[src/rtl/if_fetch_unit_pkg.sv]
// Shared fetch-stage types and constants: PC width, NOP encoding, FSM states, counter helper.
package if_fetch_unit_pkg;

  localparam int          PC_WIDTH = 32;
  localparam logic [31:0] INST_NOP = 32'h0000_0013;

  typedef enum logic [1:0] {
    ST_IDLE  = 2'd0,
    ST_RUN   = 2'd1,
    ST_FLUSH = 2'd2
  } fetch_state_e;

  function automatic logic [31:0] sat_add32(input logic [31:0] a, input logic [31:0] b);
    logic [32:0] s;
    s = {1'b0, a} + {1'b0, b};
    return s[32] ? 32'hFFFF_FFFF : s[31:0];
  endfunction

endpackage

[src/rtl/if_fetch_unit_if.sv]
// Fetch-stage bundle: instruction-memory request/response plus the IF/ID presentation and ID/EX control.
interface if_fetch_unit_if #(
  parameter int PC_WIDTH = if_fetch_unit_pkg::PC_WIDTH
) ();

  logic                imem_req;
  logic [PC_WIDTH-1:0] imem_addr;
  logic                imem_gnt;
  logic                imem_rvalid;
  logic [31:0]         imem_rdata;
  logic                stall;
  logic                redirect_valid;
  logic [PC_WIDTH-1:0] redirect_pc;
  logic                if_valid;
  logic [PC_WIDTH-1:0] if_pc;
  logic [31:0]         if_inst;

  modport master (
    output imem_req, imem_addr, if_valid, if_pc, if_inst,
    input  imem_gnt, imem_rvalid, imem_rdata, stall, redirect_valid, redirect_pc
  );

  modport slave (
    input  imem_req, imem_addr, if_valid, if_pc, if_inst,
    output imem_gnt, imem_rvalid, imem_rdata, stall, redirect_valid, redirect_pc
  );

endinterface

[src/rtl/if_fetch_fifo.sv]
// Synchronous FIFO with clear; head is read straight from storage (registered, no bypass).
// Push and pop together on a full FIFO is legal; a lone push into a full FIFO is a fault.
module if_fetch_fifo #(
  parameter int DEPTH = 2,
  parameter int WIDTH = 64
) (
  input  logic                     clk,
  input  logic                     rst,
  input  logic                     push,
  input  logic [WIDTH-1:0]         push_dat,
  input  logic                     pop,
  input  logic                     clear,
  output logic [WIDTH-1:0]         head_dat,
  output logic                     full,
  output logic                     empty,
  output logic [$clog2(DEPTH):0]   count
);

  localparam int AW = $clog2(DEPTH);

  logic [WIDTH-1:0] mem_q [DEPTH];
  logic [AW-1:0]    wr_ptr_q, rd_ptr_q;
  logic [AW:0]      count_q;
  logic             do_push, do_pop;

  assign empty    = (count_q == '0);
  assign full     = (count_q == (AW+1)'(DEPTH));
  assign count    = count_q;
  assign head_dat = mem_q[rd_ptr_q];
  assign do_push  = push & ~clear;
  assign do_pop   = pop & ~empty & ~clear;

  always_ff @(posedge clk or posedge rst) begin
    if (rst) begin
      wr_ptr_q <= '0;
      rd_ptr_q <= '0;
      count_q  <= '0;
    end else if (clear) begin
      wr_ptr_q <= '0;
      rd_ptr_q <= '0;
      count_q  <= '0;
    end else begin
      if (do_push) wr_ptr_q <= wr_ptr_q + AW'(1);
      if (do_pop)  rd_ptr_q <= rd_ptr_q + AW'(1);
      count_q <= count_q + {{AW{1'b0}}, do_push} - {{AW{1'b0}}, do_pop};
    end
  end

  always_ff @(posedge clk) begin
    if (do_push) mem_q[wr_ptr_q] <= push_dat;
  end

  assert property (@(posedge clk) disable iff (rst) !(push && full && !pop && !clear));

endmodule

[src/rtl/if_fetch_unit.sv]
// Fetch stage: issues in-order imem word requests, buffers responses, presents one instruction per cycle to ID.
// Redirect flushes the buffer and drops stale responses; IF_FETCH_PERF_EN adds fetched/dropped counters.
module if_fetch_unit #(
  parameter int                                     PC_WIDTH   = if_fetch_unit_pkg::PC_WIDTH,
  parameter logic [if_fetch_unit_pkg::PC_WIDTH-1:0] RESET_PC   = '0,
  parameter int                                     FIFO_DEPTH = 2
) (
  input  logic            clk,
  input  logic            rst,
  if_fetch_unit_if.master bus
`ifdef IF_FETCH_PERF_EN
  ,
  output logic [31:0]     perf_fetched,
  output logic [31:0]     perf_dropped
`endif
);

  import if_fetch_unit_pkg::*;

  localparam int CW = $clog2(FIFO_DEPTH) + 1;

  fetch_state_e        state_q;
  logic [PC_WIDTH-1:0] fetch_pc_q;
  logic [CW-1:0]       outst_q, outst_d, drop_q, drop_d;
  logic [CW-1:0]       buf_cnt, tag_cnt;
  logic [CW:0]         occupancy;
  logic                running, xfer, rv, accept, discard, redirect, pop;
  logic                buf_full, buf_empty, tag_full, tag_empty;
  logic [PC_WIDTH-1:0] tag_head;
  logic [PC_WIDTH+31:0] buf_head;

  assign redirect  = bus.redirect_valid;
  assign running   = (state_q != ST_IDLE);
  // Outstanding requests plus buffered words never exceed the buffer, so every response has a slot.
  assign occupancy = {1'b0, outst_q} + {1'b0, buf_cnt};
  assign bus.imem_req  = running && (occupancy < (CW+1)'(FIFO_DEPTH));
  assign bus.imem_addr = fetch_pc_q;
  assign xfer    = bus.imem_req & bus.imem_gnt;
  assign rv      = bus.imem_rvalid & running & (outst_q != '0);
  assign accept  = rv & ~redirect & (drop_q == '0);
  assign discard = rv & ~accept;
  assign outst_d = outst_q + CW'(xfer) - CW'(rv);

  always_comb begin
    drop_d = drop_q;
    if (redirect)                   drop_d = outst_d;
    else if (rv && drop_q != '0)    drop_d = drop_q - CW'(1);
  end

  assign bus.if_valid = ~buf_empty;
  assign bus.if_pc    = buf_empty ? '0 : buf_head[PC_WIDTH+31:32];
  assign bus.if_inst  = buf_empty ? INST_NOP : buf_head[31:0];
  assign pop          = ~buf_empty & ~bus.stall & ~redirect;

  always_ff @(posedge clk or posedge rst) begin
    if (rst) begin
      state_q    <= ST_IDLE;
      fetch_pc_q <= RESET_PC;
      outst_q    <= '0;
      drop_q     <= '0;
    end else begin
      if (state_q == ST_IDLE)                        state_q <= ST_RUN;
      else if (redirect)                             state_q <= (drop_d != '0) ? ST_FLUSH : ST_RUN;
      else if (state_q == ST_FLUSH && drop_d == '0)  state_q <= ST_RUN;

      if (redirect)  fetch_pc_q <= {bus.redirect_pc[PC_WIDTH-1:2], 2'b00};
      else if (xfer) fetch_pc_q <= fetch_pc_q + PC_WIDTH'(4);

      outst_q <= outst_d;
      drop_q  <= drop_d;
    end
  end

  // PCs of live requests only; stale requests are tracked purely by drop_q.
  if_fetch_fifo #(.DEPTH(FIFO_DEPTH), .WIDTH(PC_WIDTH)) u_tag_q (
    .clk      (clk),
    .rst      (rst),
    .push     (xfer & ~redirect),
    .push_dat (fetch_pc_q),
    .pop      (accept),
    .clear    (redirect),
    .head_dat (tag_head),
    .full     (tag_full),
    .empty    (tag_empty),
    .count    (tag_cnt)
  );

  if_fetch_fifo #(.DEPTH(FIFO_DEPTH), .WIDTH(PC_WIDTH+32)) u_inst_buf (
    .clk      (clk),
    .rst      (rst),
    .push     (accept),
    .push_dat ({tag_head, bus.imem_rdata}),
    .pop      (pop),
    .clear    (redirect),
    .head_dat (buf_head),
    .full     (buf_full),
    .empty    (buf_empty),
    .count    (buf_cnt)
  );

  logic unused_status;
  assign unused_status = ^{tag_full, tag_empty, tag_cnt, buf_full, bus.redirect_pc[1:0]};

`ifdef IF_FETCH_PERF_EN
  logic [31:0] perf_fetched_q, perf_dropped_q;

  always_ff @(posedge clk or posedge rst) begin
    if (rst) begin
      perf_fetched_q <= '0;
      perf_dropped_q <= '0;
    end else begin
      perf_fetched_q <= sat_add32(perf_fetched_q, {31'b0, pop});
      perf_dropped_q <= sat_add32(perf_dropped_q,
                                  {31'b0, discard} + (redirect ? 32'(buf_cnt) : 32'd0));
    end
  end

  assign perf_fetched = perf_fetched_q;
  assign perf_dropped = perf_dropped_q;
`else
  logic unused_discard;
  assign unused_discard = discard;
`endif

endmodule

[src/flat_wrapper.sv]
// flat-port wrapper written by rule: the top's interface ports become plain ports
module if_fetch_unit_flat import if_fetch_unit_pkg::*;
#(
  parameter int                                     PC_WIDTH   = if_fetch_unit_pkg::PC_WIDTH,
  parameter logic [if_fetch_unit_pkg::PC_WIDTH-1:0] RESET_PC   = '0,
  parameter int                                     FIFO_DEPTH = 2
)
  (clk, rst, bus_imem_req, bus_imem_addr, bus_if_valid, bus_if_pc, bus_if_inst, bus_imem_gnt, bus_imem_rvalid, bus_imem_rdata, bus_stall, bus_redirect_valid, bus_redirect_pc);
  if_fetch_unit_if #(.PC_WIDTH(PC_WIDTH)) bus_i ();
  input  logic clk;
  input  logic rst;
  output wire logic [$bits(bus_i.imem_req)-1:0] bus_imem_req;
  output wire logic [$bits(bus_i.imem_addr)-1:0] bus_imem_addr;
  output wire logic [$bits(bus_i.if_valid)-1:0] bus_if_valid;
  output wire logic [$bits(bus_i.if_pc)-1:0] bus_if_pc;
  output wire logic [$bits(bus_i.if_inst)-1:0] bus_if_inst;
  input wire logic [$bits(bus_i.imem_gnt)-1:0] bus_imem_gnt;
  input wire logic [$bits(bus_i.imem_rvalid)-1:0] bus_imem_rvalid;
  input wire logic [$bits(bus_i.imem_rdata)-1:0] bus_imem_rdata;
  input wire logic [$bits(bus_i.stall)-1:0] bus_stall;
  input wire logic [$bits(bus_i.redirect_valid)-1:0] bus_redirect_valid;
  input wire logic [$bits(bus_i.redirect_pc)-1:0] bus_redirect_pc;
  assign bus_imem_req = bus_i.imem_req;
  assign bus_imem_addr = bus_i.imem_addr;
  assign bus_if_valid = bus_i.if_valid;
  assign bus_if_pc = bus_i.if_pc;
  assign bus_if_inst = bus_i.if_inst;
  assign bus_i.imem_gnt = bus_imem_gnt;
  assign bus_i.imem_rvalid = bus_imem_rvalid;
  assign bus_i.imem_rdata = bus_imem_rdata;
  assign bus_i.stall = bus_stall;
  assign bus_i.redirect_valid = bus_redirect_valid;
  assign bus_i.redirect_pc = bus_redirect_pc;
  if_fetch_unit #(.PC_WIDTH(PC_WIDTH), .RESET_PC(RESET_PC), .FIFO_DEPTH(FIFO_DEPTH)) u_core (.clk(clk), .rst(rst), .bus(bus_i));
endmodule
[config.mk]
export PLATFORM = ihp-sg13g2
export DESIGN_NAME = if_fetch_unit_flat
export DESIGN_NICKNAME = d
export VERILOG_FILES = /design/src/rtl/if_fetch_unit_pkg.sv /design/src/rtl/if_fetch_unit_if.sv /design/src/rtl/if_fetch_fifo.sv /design/src/rtl/if_fetch_unit.sv /design/src/flat_wrapper.sv
export SDC_FILE = /design/constraint.sdc
export NUM_CORES = 1
export LEC_CHECK = 0
export ABC_CLOCK_PERIOD_IN_PS = 2500
export BUFFER_PORTS_ARGS = -buffer_cell sg13g2_buf_2
export CAP_MARGIN = 20
export CORE_MARGIN = 20
export CORE_UTILIZATION = 40
export DETAILED_ROUTE_END_ITERATION = 7
export PLACE_DENSITY_LB_ADDON = 0.25
export SLEW_MARGIN = 30
export SYNTH_ARGS = -nofsm -noshare
export SYNTH_HDL_FRONTEND = slang
export SYNTH_HIERARCHICAL = 1
export SYNTH_SLANG_ARGS = --single-unit
export TNS_END_PERCENT = 100
[constraint.sdc]
create_clock -name clk -period 2.5 [get_ports clk]
set_clock_uncertainty 0.2 [all_clocks]
set_input_delay 0.5 -clock clk [delete_from_list [all_inputs] [get_ports clk]]
set_output_delay 0.5 -clock clk [all_outputs]
set_load 0.02 [all_outputs]
[ihp-sg13g2_excerpts/config.mk]
# Excerpt of ihp-sg13g2/config.mk
# The design's config.mk overrides what is set with ?=.
export DONT_USE_CELLS += \
sg13g2_lgcp_1 \
sg13g2_sighold \
sg13g2_slgcp_1 \
sg13g2_dfrbp_2
export IO_PLACER_V ?= Metal2
export IO_PLACER_H ?= Metal3
export MIN_ROUTING_LAYER    ?= Metal2
export MAX_ROUTING_LAYER    ?= Metal5
[ihp-sg13g2_excerpts/tech.lef]
# Excerpt of ihp-sg13g2/lef/sg13g2_tech.lef
LAYER Metal2
  TYPE ROUTING ;
  DIRECTION VERTICAL ;
  PITCH 0.48 ;
  WIDTH 0.20 ;
END Metal2
LAYER Metal3
  TYPE ROUTING ;
  DIRECTION HORIZONTAL ;
  PITCH 0.42 ;
  WIDTH 0.20 ;
END Metal3
LAYER Metal4
  TYPE ROUTING ;
  DIRECTION VERTICAL ;
  PITCH 0.48 ;
  WIDTH 0.20 ;
END Metal4
LAYER Metal5
  TYPE ROUTING ;
  DIRECTION HORIZONTAL ;
  PITCH 0.42 ;
  WIDTH 0.20 ;
END Metal5
# Excerpt of ihp-sg13g2/lef/sg13g2_stdcell.lef
SITE CoreSite
  CLASS CORE ;
  SIZE 0.48 BY 3.78 ;
END CoreSite
[ihp-sg13g2_excerpts/setRC.tcl]
# Excerpt of ihp-sg13g2/setRC.tcl
# Resistance in kohm and capacitance in pF, per um of wire. Final timing uses extracted values instead.
set_layer_rc -layer Metal2 -resistance 2.53519E-03 -capacitance 1.69121E-04
set_layer_rc -layer Metal3 -resistance 1.54329E-03 -capacitance 1.82832E-04
set_layer_rc -layer Metal4 -resistance 6.31424E-04 -capacitance 1.66454E-04
set_layer_rc -layer Metal5 -resistance 6.84051E-04 -capacitance 8.57431E-05
set_wire_rc -signal -resistance 2.07259E-03 -capacitance 1.73072E-04
set_wire_rc -clock -resistance 2.48603E-03 -capacitance 1.44812E-04
[ihp-sg13g2_excerpts/cells.lib]
/* Parts of the Liberty data used for synthesis and timing (excerpt, values as in the source). It
   holds, for a selection of cell families, the type with the most instances after synthesis of run
   1. It also covers part of the worst setup path after synthesis of run 1. Delay tables are given
   for some arcs of that path, cut to the rows and columns near its slews and loads. Where several
   tables fit an arc's edges, the slowest sets its delay; tables that set no delay on this path are
   left out. Other cells, attributes and tables are omitted. */
/* ihp-sg13g2/lib/sg13g2_stdcell_typ_1p20V_25C.lib */
library (sg13g2_stdcell_typ_1p20V_25C) {
  delay_model : table_lookup;
  capacitive_load_unit (1,pf);
  leakage_power_unit : "1pW";
  time_unit : "1ns";
  voltage_unit : "1V";
  nom_temperature : 25;
  nom_voltage : 1.2;
  operating_conditions (sg13g2_stdcell_typ_1p20V_25C) {
    process : 1;
    temperature : 25;
    voltage : 1.2;
  }
  lu_table_template (TIMING_DELAY_7x7ds1) {
    variable_1 : input_net_transition;
    variable_2 : total_output_net_capacitance;
  }
  cell (sg13g2_buf_1) {
    area : 7.2576;
    pin (X) {
      direction : "output";
      function : "A";
      timing () {
        related_pin : "A";
        timing_sense : positive_unate;
        timing_type : combinational;
        cell_fall (TIMING_DELAY_7x7ds1) {
          index_1 ("0.0186, 0.0966");
          index_2 ("0.0234, 0.039");
          values ( \
            "0.107891, 0.142774", \
            "0.142136, 0.177085" \
          );
        }
      }
    }
    pin (A) {
      direction : "input";
      capacitance : 0.00226339;
    }
  }
  cell (sg13g2_buf_16) {
    area : 45.36;
    pin (X) {
      direction : "output";
      function : "A";
      timing () {
        related_pin : "A";
        timing_sense : positive_unate;
        timing_type : combinational;
        cell_rise (TIMING_DELAY_7x7ds1) {
          index_1 ("0.0186, 0.0966, 0.174");
          index_2 ("0.001, 0.3744, 0.624");
          values ( \
            "0.0559696, 0.129942, 0.174003", \
            "0.09361, 0.168776, 0.212744", \
            "0.118026, 0.195208, 0.238981" \
          );
        }
      }
    }
    pin (A) {
      direction : "input";
      capacitance : 0.0170499;
    }
  }
  cell (sg13g2_dfrbpq_1) {
    area : 48.9888;
    cell_leakage_power : 510.516;
    pin (Q) {
      direction : "output";
      function : "IQ";
    }
    pin (CLK) {
      direction : "input";
      capacitance : 0.00276968;
    }
    pin (D) {
      direction : "input";
      capacitance : 0.00141962;
    }
    pin (RESET_B) {
      direction : "input";
      capacitance : 0.00508666;
    }
    ff (IQ,IQN) {
      clear : "RESET_B'";
      clocked_on : "CLK";
      next_state : "D";
    }
  }
  cell (sg13g2_mux2_1) {
    area : 18.144;
    cell_leakage_power : 246.339;
    pin (X) {
      direction : "output";
      function : "(!S*A0)+(S*A1)";
    }
    pin (A0) {
      direction : "input";
      capacitance : 0.00278055;
    }
    pin (A1) {
      direction : "input";
      capacitance : 0.00288461;
    }
    pin (S) {
      direction : "input";
      capacitance : 0.00505031;
    }
  }
  cell (sg13g2_mux2_2) {
    area : 19.9584;
    pin (X) {
      direction : "output";
      function : "(!S*A0)+(S*A1)";
      timing () {
        related_pin : "S";
        timing_sense : negative_unate;
        timing_type : combinational;
        when : "(A0 * !A1)";
        cell_fall (TIMING_DELAY_7x7ds1) {
          index_1 ("0.0186, 0.0966");
          index_2 ("0.001, 0.0468");
          values ( \
            "0.15996, 0.238554", \
            "0.193317, 0.272163" \
          );
        }
      }
    }
    pin (A0) {
      direction : "input";
      capacitance : 0.00277208;
    }
    pin (A1) {
      direction : "input";
      capacitance : 0.00287527;
    }
    pin (S) {
      direction : "input";
      capacitance : 0.00504218;
    }
  }
  cell (sg13g2_nor2b_1) {
    area : 9.072;
    cell_leakage_power : 130.258;
    pin (Y) {
      direction : "output";
      function : "!(A+!B_N)";
    }
    pin (A) {
      direction : "input";
      capacitance : 0.00292348;
    }
    pin (B_N) {
      direction : "input";
      capacitance : 0.00226593;
    }
  }
  cell (sg13g2_nor2b_2) {
    area : 12.7008;
    pin (Y) {
      direction : "output";
      function : "!(A+!B_N)";
      timing () {
        related_pin : "B_N";
        timing_sense : positive_unate;
        timing_type : combinational;
        cell_rise (TIMING_DELAY_7x7ds1) {
          index_1 ("0.0186, 0.0966, 0.174, 0.3294, 0.6408, 1.263");
          index_2 ("0.001, 0.0468");
          values ( \
            "0.0785573, 0.213982", \
            "0.116584, 0.252127", \
            "0.14183, 0.278166", \
            "0.178896, 0.316831", \
            "0.230183, 0.372619", \
            "0.299348, 0.451771" \
          );
        }
      }
    }
    pin (A) {
      direction : "input";
      capacitance : 0.00567165;
    }
    pin (B_N) {
      direction : "input";
      capacitance : 0.00268047;
    }
  }
}
== Use of the excerpt's cells after synthesis of run 1 ==
{| class="wikitable"
|+ Instances and area
! cell type !! count !! total area (µm²)
|-
| dfrbpq_1 || 236 || 11561.4
|-
| mux2_1 || 231 || 4191.3
|-
| nor2b_1 || 65 || 589.7
|-
| mux2_2 || 61 || 1217.5
|-
| buf_1 || 18 || 130.6
|-
| buf_16 || 10 || 453.6
|-
| nor2b_2 || 4 || 50.8
|-
| types not in the excerpt (28) || 238 || 2414.9
|-
| total || 863 || 20609.7
|}

== Cell delays on the worst setup path before layout of run 1 ==
OpenSTA, ideal clock, no wires.

* Path type: input -> register
* Input arrival: 0.5000 ns

{| class="wikitable"
|+ Arcs
! cell type !! pins !! edges !! input transition (ns) !! fanout !! load capacitance (pF) !! arc delay (ns) !! output arrival (ns)
|-
| buf_1 || A -> X || fall -> fall || 0.0000 || 10 || 0.0250 || 0.1033 || 0.6033
|-
| buf_1 || A -> X || fall -> fall || 0.0845 || 10 || 0.0321 || 0.1563 || 0.7596
|-
| nor3_1 || A -> Y || fall -> rise || 0.1061 || 11 || 0.0341 || 0.3997 || 1.1594
|-
| nor2b_2 || B_N -> Y || rise -> rise || 0.4527 || 3 || 0.0087 || 0.2228 || 1.3822
|-
| nor2b_2 || B_N -> Y || rise -> rise || 0.0630 || 1 || 0.0173 || 0.1485 || 1.5307
|-
| buf_16 || A -> X || rise -> rise || 0.0929 || 10 || 0.1244 || 0.1166 || 1.6473
|-
| buf_16 || A -> X || rise -> rise || 0.0471 || 10 || 0.0509 || 0.0797 || 1.7270
|-
| mux2_2 || S -> X || rise -> fall || 0.0278 || 1 || 0.0014 || 0.1646 || 1.8916
|}

* Data arrival time: 1.8916 ns
* Data required time: 2.1770 ns
* Path slack: 0.2854 ns

==> qor.csv, run 1 <==
metric,value,unit
Most common cell on crit path,buf_2,
initial antenna violation count,0,
layout cell share with drive strength beyond 1,0.224,
Site Rows,59,
GRT busiest layer,Metal2,
CTS-repair resized insts,0,
hold buffer count at CTS,0,
root buf cell,buf_8,
Initial DRC Count,178,
Sw Pwr,2.28,mW
Die Y,267,um
final hold violation count,0,
fin cells,1294,
max-fanout violation count,0,
power share of the combinational group,0.170,
Hold Crit Class,flop to flop,
Worst R2R Start,u_core/state_q[0],
total power per unit cell area,511,mW/mm2
Max Buffers Root-to-Sink,3,
Post-CTS Setup Bufs,0,
Routed Antenna Nets,0,
GRT Residual Overflow,0,
Core Footprint,0.0505,mm2
Metal4 usage,0,
arrival time worst endpoint,1440,ps
Residual DRC,0,
Total Routed Length,34900,um
vias in the first global route,7846,
vias after detailed routing,6854,
fin crit share,0.855,
synthesis warning total,6,
Max stage delay on crit path,280,ps
HPWL after DPL,27400,um
critical path class,flop to primary output,
Worst-Margin Slew,372,ps
fmax,0.468,GHz
Area Growth Syn to Fin,20.8,%
RSZ-0062 raised after global routing,false,
cell chain of the critical path,"buf_2, buf_1, mux2_1, nor2b_1, buf_2",
"Reg clk slew, reported paths",30,ps
hold-critical path depth,2,
Setup TNS,0,ps
flop2flop setup slack,500,ps
via density per instance,5.30,
Max Cap Viol,0,
nets@finish,1363,
Setup Viol. Count Final,0,
R2R Path End,u_core/u_inst_buf/mem_q[0][26],
CTS buffer count,39,
outcome,finished clean,
H-tree depth,3,
chip width,267,um
DRT Pass-1 Iters,4,
Diodes inserted,0,
Tapcells,0,
Die Footprint,0.0713,mm2
total track usage,0.0644,
Fillers,2798,
post-layout util,0.492,
WHS Endpoint,u_core/drop_q[1],
clock share of power,0.253,
largest net degree at the start of global routing,9,
Hold Crit Start,u_core/drop_q[1],
peak supply drop,4.16,mV
CTS Sinks,236,
post-layout power,12.7,mW
Crit Path Max Fanout,8,
Final min period,2140,ps
CP Data Required Time,1800,ps
"Slew Viols, Final",0,
Relative slew margins,0.852,
CP endpoint kind,primary output,
Final Cell Area,0.0249,mm2
Metal2 usage,0.146,
Metal3 usage,0.115,
RD Place Congestion,0.546,
Seq pwr share,0.577,
Post-Syn Instances,862,
I/O Buffers,163,
P_leak,1770,nW
placed cell areas,0.0232,mm2
internal power,10.4,mW
synthesized area,0.0206,mm2
later-pin clock latency in the skew report,290,ps
Mapped Avg Cell Area,23.9,um2
io pins,168,
Initial Util,0.408,
startpoint types,flop,
sw frac,0.180,
Post-Place Cells,1252,
Worst path slowest cell,dfrbpq_1,
CTS tree,built,
first-pass GRT wire length,53800,um
routed len/inst,27.0,um
cells on worst reg2reg path,9,
how the worst max path moves through the flow:
stage                                           from                        endpoint  slack [ps]  cells after the start
final                     u_core/u_inst_buf/rd_ptr_q                 bus_if_inst[12]         360                      5
after global routing      u_core/u_inst_buf/rd_ptr_q                 bus_if_inst[12]         220                      5
after CTS                 u_core/u_inst_buf/rd_ptr_q                 bus_if_inst[12]         300                      5
after detailed placement             bus_imem_rvalid  u_core/u_inst_buf/mem_q[0][35]         260                      9
after global placement               bus_imem_rvalid  u_core/u_inst_buf/mem_q[0][39]         280                      9
after floorplan                   bus_redirect_valid  u_core/u_inst_buf/mem_q[0][32]         290                      8
placed cells by master (no fill, tap or decap), types with 2 or more instances in the layout:
| cell type | count |
|---|---|
| buf_2 | 178 |
| mux2_1 | 231 |
| nor4_1 | 4 |
| xor2_1 | 17 |
| and2_1 | 3 |
| nor3_1 | 10 |
| o21ai_1 | 36 |
| tiehi | 192 |
| a21oi_1 | 8 |
| nand2b_1 | 2 |
| nand3b_1 | 4 |
| nor2b_1 | 65 |
| tielo | 6 |
| nand3_1 | 12 |
| and4_1 | 4 |
| xnor2_1 | 17 |
| inv_1 | 14 |
| buf_8 | 10 |
| or3_1 | 2 |
| mux2_2 | 61 |
| buf_1 | 64 |
| buf_16 | 32 |
| nor2b_2 | 4 |
| nor2_1 | 17 |
| nand4_1 | 7 |
| nand2_1 | 45 |
| or2_1 | 5 |
| dfrbpq_1 | 236 |
power by group through the flow:
stage / clock [mW] / combinational, mW / sequential (mW)
2_1_floorplan: 0 / 1.79 / 7.25
5_1_grt: 3.42 / 2.37 / 7.46
6_report: 3.22 / 2.16 / 7.34
4_1_cts: 3.27 / 2.19 / 7.37
3_3_place_gp: 0 / 2.15 / 7.38
3_5_place_dp: 0 / 2.18 / 7.41
stage by stage:
| stage | setup WS, ps | hold WS [ps] |
|---|---|---|
| finish | 362 | 104 |
| global route | 219 | 121 |
| CTS | 300 | 107 |
| detailed placement | 264 | 98.8 |
| global placement | 277 | 95.5 |
| floorplan | 285 | 82.8 |
critical path: cells and delay by family (launching register included):
family | cells | cell delay, ps
buf+inv | 3 | 570
flops | 1 | 280
mux | 1 | 220
simple gates | 1 | 80
registers in the layout, indices dropped and copies added (netlist names), 2 cells and up:
| signal | flops |
|---|---|
| u_core/u_tag_q/mem_q | 64 |
| u_core/state_q | 2 |
| u_core/bus.imem_addr | 30 |
| u_core/u_inst_buf/mem_q | 128 |
| u_core/drop_q | 2 |
| u_core/u_inst_buf/count | 2 |
| u_core/u_tag_q/count | 2 |
| u_core/outst_q | 2 |
layer usage:
metal	wire length, um	part of all wire
Metal5	0	0
Metal2	17800	0.51
Metal4	91	0.0026
Metal3	17100	0.49
final cells by class:
| type | count | area [um2] | share of cell area |
|---|---|---|---|
| repair buffers | 244 | 2120 | 0.0851 |
| flip-flops and latches | 236 | 11600 | 0.465 |
| multi-input cells | 560 | 8010 | 0.322 |
| clock inverters | 1 | 10.9 | 0.000438 |
| clock buffers | 41 | 1660 | 0.0669 |
| tie cells | 198 | 1440 | 0.0578 |
| inverters | 14 | 76.2 | 0.00306 |
(Power assumes the default switching activity.)
==> run 2: changes to the inputs <==
--- a/config.mk
+++ b/config.mk
@@ -11,7 +11,8 @@
 export CORE_MARGIN = 20
 export CORE_UTILIZATION = 40
 export DETAILED_ROUTE_END_ITERATION = 7
-export PLACE_DENSITY_LB_ADDON = 0.25
+export PLACE_DENSITY = 0.71
+export RECOVER_POWER = 50
 export SLEW_MARGIN = 30
 export SYNTH_ARGS = -nofsm -noshare
 export SYNTH_HDL_FRONTEND = slang
==> run 2 against run 1 <==
Against the previous run: critical path depth grew 5; wire length is 1.7% lower; design area is essentially flat; critical path type is now flop to flop; sequential share of layout area barely moved; largest cell class unchanged; combinational power about the same; highest routed layer unchanged; hold slack better by 8.4 ps; maximum frequency decreased by 3.4%; flip-flop and latch count is the same; core utilization is essentially flat; non-clock buffer count increased by 8; die area stayed put; clock power about the same.
==> qor.csv, run 2 (same netlist as run 1, synthesis figures left out) <==
metric,value,unit,change
Setup Viol. Count Final,0,,unchanged
Worst R2R Start,u_core/state_q[0],,
fin crit share,0.885,,+0.0298
peak supply drop,4.21,mV,+1.4%
sw frac,0.179,,-0.000517
critical path class,flop to flop,,
root buf cell,buf_8,,
cell chain of the critical path,"or2_1, nand2_1, or3_1, nor3_1, nor2b_1, nor2b_1, buf_4, buf_2, buf_1, mux2_2",,
Max Buffers Root-to-Sink,3,,unchanged
R2R Path End,u_core/u_inst_buf/mem_q[0][19],,
RD Place Congestion,0.557,,+1.9%
Max stage delay on crit path,230,ps,-50 ps
Site Rows,59,,unchanged
flip-flop count of the largest register after layout,128,,unchanged
hold-critical path depth,1,,-1
vias after detailed routing,6764,,-1.3%
footprint of the multi-input gates,0.00798,mm2,-0.36%
Metal4 Wirelength,105,um,+15%
CTS-repair resized insts,0,,unchanged
fmax,0.452,GHz,-3.4%
post-layout util,0.492,,about the same
RSZ-0062 raised after global routing,false,,
"Reg clk slew, reported paths",20,ps,about the same
H-tree depth,3,,unchanged
Fillers,2783,,-0.54%
largest net degree at the start of global routing,9,,unchanged
layout cell share with drive strength beyond 1,0.191,,-0.0329
WHS Endpoint,u_core/u_inst_buf/mem_q[1][47],,
CTS tree,built,,
routed len/inst,26.4,um,-2.3%
wl on Metal2,18400,um,+3.3%
startpoint types,flop,,
I/O Buffers,163,,unchanged
"most common cell after layout, fill and taps aside",dfrbpq_1,,
first-pass GRT wire length,52600,um,-2.3%
hold buffer count at CTS,0,,unchanged
HPWL after DPL,27400,um,-0.10%
flop2flop setup slack,290,ps,-210 ps
max-fanout violation count,0,,unchanged
Hold Crit Class,flop to flop,,
Sequential cell area,0.0116,mm2,unchanged
Top reg by flops,u_core/u_inst_buf/mem_q,,
Seq pwr share,0.577,,about the same
routed length on Metal3,15900,um,-7.0%
cells on worst reg2reg path,10,,+1
outcome,finished clean,,
io pins,168,,unchanged
Total Routed Length,34300,um,-1.7%
Tapcells,0,,unchanged
DRT Pass-1 Iters,4,,unchanged
CP endpoint kind,flop,,
final hold violation count,0,,unchanged
Max Cap Viol,0,,unchanged
Most common cell on crit path,nor2b_1,,
vias in the first global route,7549,,-3.8%
CTS Sinks,236,,unchanged
initial antenna violation count,0,,unchanged
arrival time worst endpoint,2180,ps,+740 ps
clock share of power,0.253,,about the same
placed cell areas,0.0233,mm2,+0.36%
CP Data Required Time,2470,ps,+670 ps
Setup TNS,0,ps,unchanged
Die Footprint,0.0713,mm2,unchanged
highest metal used,Metal4,,
Sw Pwr,2.28,mW,-0.35%
Diodes inserted,0,,unchanged
"commonest cells after routing, fill and taps aside","dfrbpq_1, mux2_1, tiehi",,
later-pin clock latency in the skew report,280,ps,about the same
Crit Path Max Fanout,8,,unchanged
Final min period,2210,ps,+74.6 ps
Hold Crit Start,u_core/u_inst_buf/mem_q[1][47],,
Routed Antenna Nets,0,,unchanged
Residual DRC,0,,unchanged
P_leak,1770,nW,+0.27%
power share of the combinational group,0.170,,about the same
total power per unit cell area,511,mW/mm2,about the same
Core Footprint,0.0505,mm2,unchanged
internal power,10.4,mW,unchanged
Initial Util,0.408,,unchanged
Worst-Margin Slew,698,ps,+326 ps
nets@finish,1371,,+0.59%
total track usage,0.0633,,-0.00105
Post-CTS Setup Bufs,0,,unchanged
Die Y,267,um,unchanged
CTS buffer count,39,,unchanged
via density per instance,5.20,,-1.9%
Worst path slowest cell,mux2_2,,
Initial DRC Count,169,,-5.1%
Relative slew margins,0.722,,-0.130
GRT Residual Overflow,0,,unchanged
Final Cell Area,0.0249,mm2,about the same
"Slew Viols, Final",0,,unchanged
Area Growth Syn to Fin,20.7,%,about the same
chip width,267,um,unchanged
[run 2: changes by cell type in the layout (fill, tap and decap cells not counted)]
| cell | before | now |
|---|---|---|
| buf_1 | 64 | 106 |
| buf_2 | 178 | 143 |
| nor2b_1 | 65 | 69 |
| nor2b_2 | 4 | 0 |
| buf_8 | 10 | 11 |
| nand2_1 | 45 | 46 |
| nand2_2 | 1 | 0 |
| nor2_1 | 17 | 18 |
| nor2_2 | 1 | 0 |
| nor3_1 | 10 | 11 |
| nor3_2 | 1 | 0 |
[run 2: power by group through the flow]
stage          Clock, mW  Sequential, mW  Combinational (mW)
6_report            3.22            7.34                2.16
5_1_grt             3.41            7.46                2.36
4_1_cts             3.27            7.37                2.20
3_5_place_dp           0            7.41                2.19
3_3_place_gp           0            7.36                2.14
2_1_floorplan          0            7.25                1.79
[run 2: worst max path at each step]
stage                                           endpoint  cells past startpoint                  startpoint  slack [ps]
after floorplan           u_core/u_inst_buf/mem_q[0][32]                      8          bus_redirect_valid         290
after global placement     u_core/u_inst_buf/mem_q[0][4]                      9             bus_imem_rvalid         300
after detailed placement  u_core/u_inst_buf/mem_q[0][19]                     10             bus_imem_rvalid         130
after CTS                                 bus_if_inst[5]                      5  u_core/u_inst_buf/count[1]         180
after global routing      u_core/u_inst_buf/mem_q[0][19]                     10           u_core/state_q[1]          60
final                     u_core/u_inst_buf/mem_q[0][19]                     10           u_core/state_q[0]         290
[run 2: final cells by class]
type	count	share of cell area
Tie cell	198	0.0578
Sequential cell	236	0.465
Clock inverter	1	0.000438
Clock buffer	41	0.0669
Timing Repair Buffer	252	0.0856
Inverter	14	0.00307
Multi-Input combinational cell	560	0.321
[run 2: critical path, delay by kind of cell, from the launching register on]
kind	cells	cell delay [ps]
buffers and inverters	3	490
flip-flops	1	200
multiplexers	1	230
AND/OR/NAND/NOR	6	980
[run 2: stage by stage]
stage          total power, mW  hold slack (ps)  std cells  worst slack, ps
6_report                  12.7              113       1302              288
5_1_grt                   13.2              116       1302             57.4
4_1_cts                   12.8              110       1302              176
3_5_place_dp              9.60              101       1260              126
3_3_place_gp              9.51             97.7       1259              304
2_1_floorplan             9.04             82.8       1057              285
[run 2: routing by layer]
metal   track usage  vias up
Metal1            -     3878
Metal2        0.152     2864
Metal3        0.106       22
Metal4     0.000181        0
Metal5            0        -
